[src/rtl/button_press_pkg.sv]
// Shared definitions for the push-button event decoder: FSM state encoding
// and the default prescaler length.
package button_press_pkg;

   // Clock cycles per millisecond tick at the default 100 MHz system clock.
   localparam int TICK_MAX_DEFAULT = 100_000;

   typedef enum logic [1:0] {
      IDLE    = 2'd0,
      PRESSED = 2'd1,
      LONG    = 2'd2
   } state_e;

endpackage

[src/rtl/button_press_ms_tick.sv]
// Millisecond prescaler: free-running modulo-TICK_MAX counter with a
// synchronous clear. tick is high while the count sits on its last value.
module button_press_ms_tick
   import button_press_pkg::*;
#(
   parameter int TICK_MAX = TICK_MAX_DEFAULT
) (
   input  logic ck,
   input  logic reset,
   input  logic clr,
   output logic tick
);

   localparam int PW = (TICK_MAX > 2) ? $clog2(TICK_MAX) : 1;
   localparam logic [PW-1:0] CNT_LAST = PW'(TICK_MAX - 1);

   logic [PW-1:0] cnt_q, cnt_d;

   // Next count: wrap at the terminal value, clear has priority.
   always_comb begin
      cnt_d = (cnt_q == CNT_LAST) ? '0 : cnt_q + 1'b1;
      if (clr) begin
         cnt_d = '0;
      end
   end

   // Prescaler register.
   always_ff @(posedge ck) begin
      if (reset) begin
         cnt_q <= '0;
      end else begin
         cnt_q <= cnt_d;
      end
   end

   assign tick = (cnt_q == CNT_LAST);

endmodule

[src/rtl/button_press.sv]
// Push-button event decoder: turns the debounced button level into
// single-cycle short-press, long-press and auto-repeat pulses plus a held
// level. All outputs are registered.
module button_press
   import button_press_pkg::*;
#(
   parameter int TICK_MAX  = TICK_MAX_DEFAULT,
   parameter int LONG_MS   = 1000,
   parameter int REPEAT_MS = 200
) (
   input  logic ck,
   input  logic reset,
   input  logic button_deb,
   output logic press,
   output logic long_press,
   output logic repeat_pulse,
   output logic held
);

   localparam int MS_W  = (LONG_MS > 2) ? $clog2(LONG_MS) : 1;
   localparam int REP_W = (REPEAT_MS > 1) ? $clog2(REPEAT_MS) : 1;
   localparam logic [MS_W-1:0]  MS_LAST  = MS_W'(LONG_MS - 1);
   localparam logic [REP_W-1:0] REP_LAST = REP_W'(REPEAT_MS - 1);

   state_e           state_q, state_d;
   logic [MS_W-1:0]  ms_q, ms_d;
   logic [REP_W-1:0] rep_q, rep_d;
   logic             press_q, press_d;
   logic             long_q, long_d;
   logic             rpt_q, rpt_d;
   logic             held_q, held_d;
   logic             presc_clr;
   logic             tick;

   // The prescaler restarts on every new press so timing never carries
   // over from an earlier press; it is not cleared on entry to LONG.
   button_press_ms_tick #(
      .TICK_MAX(TICK_MAX)
   ) u_ms_tick (
      .ck   (ck),
      .reset(reset),
      .clr  (presc_clr),
      .tick (tick)
   );

   // Next-state, counter and pulse decode.
   always_comb begin
      state_d   = state_q;
      ms_d      = ms_q;
      rep_d     = rep_q;
      press_d   = 1'b0;
      long_d    = 1'b0;
      rpt_d     = 1'b0;
      presc_clr = 1'b0;
      case (state_q)
         IDLE: begin
            ms_d  = '0;
            rep_d = '0;
            if (button_deb) begin
               state_d   = PRESSED;
               presc_clr = 1'b1;
            end
         end
         PRESSED: begin
            // Release is checked first so it wins over a coincident threshold.
            if (!button_deb) begin
               state_d = IDLE;
               press_d = 1'b1;
            end else if (tick) begin
               if (ms_q == MS_LAST) begin
                  state_d = LONG;
                  long_d  = 1'b1;
                  rep_d   = '0;
               end else begin
                  ms_d = ms_q + 1'b1;
               end
            end
         end
         LONG: begin
            // Release suppresses any repeat falling due in the same cycle.
            if (!button_deb) begin
               state_d = IDLE;
            end else if (tick) begin
               if (rep_q == REP_LAST) begin
                  rep_d = '0;
                  rpt_d = 1'b1;
               end else begin
                  rep_d = rep_q + 1'b1;
               end
            end
         end
         default: begin
            state_d = IDLE;
         end
      endcase
      held_d = (state_d != IDLE);
   end

   // State, counters and registered outputs.
   always_ff @(posedge ck) begin
      if (reset) begin
         state_q <= IDLE;
         ms_q    <= '0;
         rep_q   <= '0;
         press_q <= 1'b0;
         long_q  <= 1'b0;
         rpt_q   <= 1'b0;
         held_q  <= 1'b0;
      end else begin
         state_q <= state_d;
         ms_q    <= ms_d;
         rep_q   <= rep_d;
         press_q <= press_d;
         long_q  <= long_d;
         rpt_q   <= rpt_d;
         held_q  <= held_d;
      end
   end

   assign press        = press_q;
   assign long_press   = long_q;
   assign repeat_pulse = rpt_q;
   assign held         = held_q;

endmodule
[config.mk]
export PLATFORM = ihp-sg13g2
export DESIGN_NAME = button_press
export DESIGN_NICKNAME = d
export VERILOG_FILES = /design/src/rtl/button_press_pkg.sv /design/src/rtl/button_press_ms_tick.sv /design/src/rtl/button_press.sv
export SDC_FILE = /design/constraint.sdc
export NUM_CORES = 1
export LEC_CHECK = 0
export BUFFER_PORTS_ARGS = -buffer_cell sg13g2_buf_2
export CAP_MARGIN = 20
export CORE_ASPECT_RATIO = 1.4
export CORE_UTILIZATION = 42
export CTS_CLUSTER_DIAMETER = 40
export DETAILED_ROUTE_END_ITERATION = 10
export HOLD_SLACK_MARGIN = 0.05
export PLACE_DENSITY = 0.71
export REMOVE_ABC_BUFFERS = 1
export SLEW_MARGIN = 0
export SYNTH_ARGS = -nofsm -noshare
export SYNTH_HDL_FRONTEND = slang
export SYNTH_SLANG_ARGS = --single-unit
[constraint.sdc]
create_clock -name ck -period 1.9 [get_ports ck]
set_input_delay 0.095 -clock ck [delete_from_list [all_inputs] [get_ports ck]]
set_output_delay 0.095 -clock ck [all_outputs]
set_load 0.02 [all_outputs]
==> summary.md, run 1 <==
| Metric | Value |
|---|---|
| Status | `finished, final reports clean` |
| Initial Util | `43.51%` |
| Routed vias | `1617` |
| Max VDD drop | `3.686 mV` |
| Worst min path class | `register to register` |
| Routed WL per cell | `18.79 um` |
| Final ANT Viol Nets | `0` |
| First-pass GRT wire length | `9360 um` |
| Die width | `115.6 um` |
| H-tree lvl count | `3` |
| Setup crit end kind | `register` |
| CTS tree | `done` |
| Min Tclk post-route | `1.550 ns` |
| Final period util | `between 80% and 90%` |
| Post-synthesis sequential area ratio | `a little over half` |
| Total power | `approximately 0.0016 W` |
| Post-synth cell types | `28` |
| Largest family of logic cells by synthesized area | `simple AND/OR/NAND/NOR gates` |
| Final hold vios | `0` |
| Largest net degree at the start of global routing | `9` |
| Hold_sp | `ms_q[8]$_SDFFE_PP0P_` |
| Total Nets Final | `290` |
| # DRC | `0` |
| Clk slew on worst S/H paths | `0.05 ns` |
| Leak | `288.9 nW` |
| Io pins | `7` |
| Uppermost routed layer | `Metal4` |
| DR WL Metal3 | `roughly 2000 um` |
| Tap cells | `0` |
| Vias per std cell | `5.538` |
| Most frequent cells in the layout | `dfrbpq_1 (41), tiehi (41), nor2_1 (38), inv_1 (20), nand4_1 (16)` |
| Simple-Gate Fraction of Synth Area | `29.24%` |
| Grt total ovfl | `0` |
| Setup crit start kind | `register` |
| Port buffer count | `6` |
| Setup Fix Bufs, Post-CTS | `0` |
| Worst clock skew | `around 0.0037 ns` |
| Crit-path cells | `nand4_1, nor2_2, nand3_1, nand2_1, buf_1, nor2_1` |
| Tot GR Track Use | `4.957%` |
| Syn Inst Count | `about 230` |
| Reg2reg path depth | `6` |
| Metal2 WL | `about 3400 um` |
| Total CTS buffers | `9` |
| FF-to-FF End | `u_ms_tick.cnt_q[5]$_SDFF_PP0_` |
| CP required | `2.01 ns` |
| Area of the core | `0.008787 mm^2` |
| Fmax | `between 0.6 and 0.7 GHz` |
| Initial antenna violation count | `0` |
| FP Rows | `29` |
| Count of state elements after synthesis | `about 40` |
| N_diodes | `0` |
| DRT iter0 DRCs | `between 100 and 150` |
| TritonCTS sink count | `41` |
| Critical-path top delay cell | `nand3_1` |
| Final RePlAce weighted congestion | `0.4527` |
| Compound-Gate Fraction of Synth Area | `5.837%` |
| Max-fanout violation count | `0` |
| Die height | `147.9 um` |
| Drt pass-1 iters | `4` |
| CTS Buffer Depth | `2` |
| Ratio of cells with drive above 1 in the final layout | `5.822%` |
| Post-DP HPWL | `4168 um` |
| Clk root buf | `buf_4` |
| Slew Limit Headroom | `87.15%` |
| Post-synthesis mux area share | `0%` |
| Top FF cell, synth | `dfrbpq_1` |
| Insertion delay to the later sink of the worst-skew pair | `0.23 ns` |
| Hold Path Depth | `2` |
| Slew at the pin closest to its max-slew limit | `0.3221 ns` |
| Die area | `0.01710 mm^2` |
| Startpoint of the worst register-to-register path | `u_ms_tick.cnt_q[0]$_SDFF_PP0_` |
| Max FO, Critical Path | `8` |
| Max-capacitance violation count | `0` |
| Setup TNS | `0 ns` |
| Metal4 WL | `136 um` |
| # setup viols final | `0` |
| Kind of critical path | `register to register` |
| Synthesized cell area | `0.003823 mm^2` |
| Synth warn | `1` |
| Worst path max stage delay | `~0.24 ns` |
| Post-Syn Area per Cell | `16.69 um^2` |
| R2r setup slk | `0.35 ns` |
| Xor/xnor share of the synthesized area | `a little over 9%` |
| Vias in the first global route | `1614` |
| Crit path DAT | `1.66 ns` |
| Syn-to-layout area delta | `14.00%` |
| RSZ-0062 raised after global routing | `false` |
| Worst Hold Endpoint | `ms_q[8]$_SDFFE_PP0P_` |
| Fin. max-slew vios | `0` |
| PD cells | `367.2 mW/mm^2` |
| Final WL | `5488 um` |
[routing by layer]
metal	track usage, %	up-vias
Metal5	0	-
Metal2	14.42	689
Metal3	6.564	29
Metal4	0	0
Metal1	-	899
[stage by stage]
step / util [%] / setup slack (ns) / cell area, um^2 / hold slack (ns) / std cells
CTS: 49.60 / 0.3542 / 4358 / 0.3234 / 292
detailed placement: 47.31 / 0.3680 / 4157 / 0.2765 / 274
finish: 49.60 / 0.3502 / 4358 / 0.3209 / 292
global route: 49.60 / 0.1890 / 4358 / 0.3400 / 292
global placement: 47.31 / 0.4005 / 4157 / 0.2783 / 274
floorplan: - / 0.6411 / 4066 / 0.1477 / 263
[how the worst max path moves through the flow]
stage          slack, ns                        endpoint                          start  depth (start not counted)
2_1_floorplan       0.64            ms_q[7]$_SDFFE_PP0P_  u_ms_tick.cnt_q[0]$_SDFF_PP0_                          6
3_3_place_gp        0.40   u_ms_tick.cnt_q[7]$_SDFF_PP0_  u_ms_tick.cnt_q[0]$_SDFF_PP0_                          6
3_5_place_dp        0.37   u_ms_tick.cnt_q[5]$_SDFF_PP0_  u_ms_tick.cnt_q[0]$_SDFF_PP0_                          6
4_1_cts             0.35   u_ms_tick.cnt_q[5]$_SDFF_PP0_  u_ms_tick.cnt_q[0]$_SDFF_PP0_                          6
5_1_grt             0.19  u_ms_tick.cnt_q[11]$_SDFF_PP0_  u_ms_tick.cnt_q[0]$_SDFF_PP0_                          6
6_report            0.35   u_ms_tick.cnt_q[5]$_SDFF_PP0_  u_ms_tick.cnt_q[0]$_SDFF_PP0_                          6
[layout make-up]
cell class                 count  area, um^2
timing repair buffer          13       123.4
tie                           41       297.6
fill                         521        4429
multi-input combinational    168        1689
sequential                    41        2009
clock inverter                 7       38.10
clock buffer                   9       130.6
inverter                      13       70.76
[flip-flops by register name, indices dropped and copies added, names as in the netlist]
name             flops
repeat_pulse         1
state_q              2
press                1
u_ms_tick.cnt_q     17
ms_q                10
rep_q                8
held                 1
long_press           1
[report_power, final]
part | internal, W | switching, W
clock network | 0.000185 | 0.000205
registers | 0.00117 | 0.00000372
logic | 0.0000100 | 0.0000263
[cells in the mapped netlist, types with 3 or more instances]
cell type / count / area [um^2]
buf_1: 4 / 29.03
nand2_1: 8 / 58.06
or4_1: 3 / 43.55
nand3_1: 15 / 136.1
nor2b_1: 5 / 45.36
nand4_1: 16 / 174.2
xnor2_1: 13 / 188.7
nand2b_1: 5 / 45.36
and3_1: 3 / 38.10
nor3_1: 8 / 72.58
o21ai_1: 9 / 81.65
and2_1: 8 / 72.58
nor2_1: 38 / 275.8
xor2_1: 11 / 159.7
dfrbpq_1: 41 / 2009
a21oi_1: 10 / 90.72
inv_1: 13 / 70.76
and4_1: 4 / 58.06
[repair_timing]
action,CTS,global route
endpoints found under the setup margin,0,0
resized for setup,0,0
hold buffers,2,0
endpoints found under the hold margin,2,0
[logic make-up after synthesis]
logic type | count (synthesis)
flops | 41
xor+xnor | 24
buf+inv | 19
simple gates | 121
other cells | 1
compound gates | 23
[worst max-delay path, delay by kind of cell (launching register included)]
| kind | cells | cell delay, ns |
|---|---|---|
| and+or+nand+nor | 5 | 0.99 |
| DFF | 1 | 0.23 |
| buffers and inverters | 1 | 0.21 |
(Power assumes the default switching activity.)
==> inputs of run 2 (changes only) <==
--- a/config.mk
+++ b/config.mk
@@ -5,6 +5,7 @@
 export SDC_FILE = /design/constraint.sdc
 export NUM_CORES = 1
 export LEC_CHECK = 0
+export ABC_AREA = 1
 export BUFFER_PORTS_ARGS = -buffer_cell sg13g2_buf_2
 export CAP_MARGIN = 20
 export CORE_ASPECT_RATIO = 1.4
@@ -12,7 +13,7 @@
 export CTS_CLUSTER_DIAMETER = 40
 export DETAILED_ROUTE_END_ITERATION = 10
 export HOLD_SLACK_MARGIN = 0.05
-export PLACE_DENSITY = 0.71
+export PLACE_DENSITY = 0.72
 export REMOVE_ABC_BUFFERS = 1
 export SLEW_MARGIN = 0
 export SYNTH_ARGS = -nofsm -noshare
==> constraint.sdc (replaced) <==
create_clock -name ck -period 1.5 [get_ports ck]
set_input_delay 0.075 -clock ck [delete_from_list [all_inputs] [get_ports ck]]
set_output_delay 0.075 -clock ck [all_outputs]
set_load 0.02 [all_outputs]
==> summary.md, run 2 <==
| Metric | Value |
|---|---|
| Util after Layout | `52.61%` |
| Io pins | `7` |
| Final RePlAce weighted congestion | `0.4355` |
| Fin. max-slew vios | `0` |
| First-pass GRT wire length | `approximately 8800 um` |
| R2r setup slk | `0.13 ns` |
| Compound-Gate Fraction of Synth Area | `roughly 9%` |
| N_diodes | `0` |
| Biggest regs | `u_ms_tick.cnt_q x17, ms_q x10, rep_q x8` |
| Leak | `roughly 260 nW` |
| Area of the core | `0.008332 mm^2` |
| Max FO, Critical Path | `8` |
| Slew at the pin closest to its max-slew limit | `0.2049 ns` |
| Worst clock skew | `0.003507 ns` |
| Setup crit start kind | `register` |
| Final period util | `a little over 90%` |
| Simple-Gate Fraction of Synth Area | `28.93%` |
| Total power | `0.002072 W` |
| Post-DP HPWL | `3769 um` |
| Most frequent CP cell | `nor2_1` |
| Clk slew on worst S/H paths | `~0.04 ns` |
| Drt pass-1 iters | `4` |
| CP required | `between 1.5 and 2 ns` |
| Top FF cell, synth | `dfrbpq_1` |
| Status | `finished, final reports clean` |
| Routed WL per cell | `approximately 16 um` |
| Port buffer count | `6` |
| Post-synthesis sequential area ratio | `54.75%` |
| Critical-path top delay cell | `dfrbpq_1` |
| PD cells | `472.7 mW/mm^2` |
| Max-capacitance violation count | `0` |
| Fmax | `roughly 0.73 GHz` |
| Count leader, synth | `inv_1` |
| Vias per std cell | `5.110` |
| Top cells by count, synth | `inv_1 (42), dfrbpq_1 (41), nor2_1 (38)` |
| CTS tree | `done` |
| Worst min path class | `register to register` |
| Post-synth cell types | `20` |
| Slew Limit Headroom | `91.83%` |
| Post-synth top area cell | `dfrbpq_1` |
| Insertion delay to the later sink of the worst-skew pair | `0.23 ns` |
| Die height | `roughly 150 um` |
| Final hold vios | `0` |
| Total CTS buffers | `9` |
| Most common cell after layout, fill and taps aside | `inv_1` |
| Routed vias | `around 1700` |
| Clk root buf | `buf_4` |
| Largest net degree at the start of global routing | `9` |
| # setup viols final | `0` |
| Crit-path cells | `nand2_1, nor4_2, nand4_1, buf_2, nor2_1, nor2_1, nor3_2, buf_8, a21oi_1, nor3_1` |
| Top-area cell type share of the netlist area | `54.75%` |
| Die width | `114.0 um` |
| Syn-to-layout area delta | `19.49%` |
| Area contributors post-synth | `dfrbpq_1 (55%), nor2_1 (7.5%), a21oi_1 (6.7%), inv_1 (6.2%), nor3_1 (6.2%)` |
| # DRC | `0` |
| Total Nets Final | `~330` |
| Vias in the first global route | `1563` |
| Most frequent cells in the layout | `inv_1 (49), dfrbpq_1 (41), tiehi (41), nor2_1 (37), a21oi_1 (27)` |
| Setup crit end kind | `register` |
| Worst path max stage delay | `0.20 ns` |
| Post-synthesis mux area share | `0%` |
| Synth warn | `1` |
| Max VDD drop | `roughly 2.0 mV` |
| Crit path DAT | `between 1 and 1.5 ns` |
| Synthesized cell area | `0.003669 mm^2` |
| Kind of critical path | `register to register` |
| Tot GR Track Use | `a little under 5%` |
| Ratio of cells with drive above 1 in the final layout | `8.537%` |
| DRT iter0 DRCs | `around 130` |
| FP Rows | `28` |
| Min Tclk post-route | `1.366 ns` |
| H-tree lvl count | `3` |
| TritonCTS sink count | `41` |
| Tap cells | `0` |
| Initial antenna violation count | `0` |
| Die area | `around 0.017 mm^2` |
| Max reg flops | `17` |
| Largest family of logic cells by synthesized area | `simple AND/OR/NAND/NOR gates` |
| Final ANT Viol Nets | `0` |
| Initial Util | `44.03%` |
| CTS Buffer Depth | `2` |
| Post-Syn Area per Cell | `14.79 um^2` |
| Xor/xnor share of the synthesized area | `less than 1%` |
| Syn Inst Count | `248` |
| Count of state elements after synthesis | `41` |
| Grt total ovfl | `0` |
| Most flop-heavy register | `u_ms_tick.cnt_q` |
| Max-fanout violation count | `0` |
| Final WL | `~5200 um` |
run 2: metal layers:
metal,up-vias,wire length (um),track usage (%)
Metal5,-,0,0
Metal4,0,107,0
Metal3,28,1967,6.812
Metal2,702,3173,13.09
Metal1,946,-,-
run 2: critical path: cells and delay by family (launching register included):
family	cells	cell delay [ns]
AOI/OAI and AO/OA	1	0.07
buffers and inverters	2	0.25
DFF	1	0.20
and+or+nand+nor	7	0.73
run 2: what timing repair did:
| action | 4_1_cts | 5_1_grt |
|---|---|---|
| setup buffers | 2 | 5 |
| setup endpoints to repair | 4 | 13 |
| resized for setup | 0 | 3 |
| endpoints found under the hold margin | 3 | 0 |
| hold buffers | 3 | 0 |
run 2: report_power, final:
| group | total [W] | internal (W) | switching [W] |
|---|---|---|---|
| logic | 0.0000875 | 0.0000296 | 0.0000579 |
| clock network | 0.000490 | 0.000234 | 0.000256 |
| registers | 0.00149 | 0.00149 | 0.00000546 |
| total | 0.00207 | 0.00175 | 0.000319 |
run 2: cells by family (layout without fill, tap and decap cells):
kind of cell / after synthesis / count (layout)
buffers and inverters: 45 / 85
and+or+nand+nor: 124 / 124
DFF: 41 / 41
xor gates and xnor gates: 1 / 1
other: 1 / 41
AOI/OAI and AO/OA: 36 / 36
run 2: final timing paths:
check	to	cells after the start	start
hold / removal	u_ms_tick.cnt_q[0]$_SDFF_PP0_	1	u_ms_tick.cnt_q[0]$_SDFF_PP0_
setup reg to reg	rep_q[3]$_SDFFE_PP0P_	10	u_ms_tick.cnt_q[9]$_SDFF_PP0_
setup / recovery	rep_q[3]$_SDFFE_PP0P_	10	u_ms_tick.cnt_q[9]$_SDFF_PP0_
hold reg to reg	u_ms_tick.cnt_q[0]$_SDFF_PP0_	1	u_ms_tick.cnt_q[0]$_SDFF_PP0_
run 2: cell type report:
cell class,instances,area [um^2]
fillers,486,3948
tie cells,41,297.6
inverters,43,235.9
repair buffers,26,244.9
flip-flops and latches,41,2009
clock buffers,9,130.6
multi-input cells,161,1428
clock inverters,7,38.10
run 2: per-stage QoR:
| stage | cells | hold slack, ns | TNS, ns | area [um^2] | setup WS (ns) |
|---|---|---|---|---|---|
| floorplan | 286 | 0.1277 | 0 | 3945 | 0.1571 |
| global placement | 302 | 0.2424 | 0 | 4088 | 0.09317 |
| detailed placement | 302 | 0.2471 | 0 | 4088 | 0.005249 |
| CTS | 323 | 0.2866 | 0 | 4322 | 0.1014 |
| global route | 328 | 0.3019 | -0.005264 | 4384 | -0.003371 |
| finish | 328 | 0.2829 | 0 | 4384 | 0.1336 |
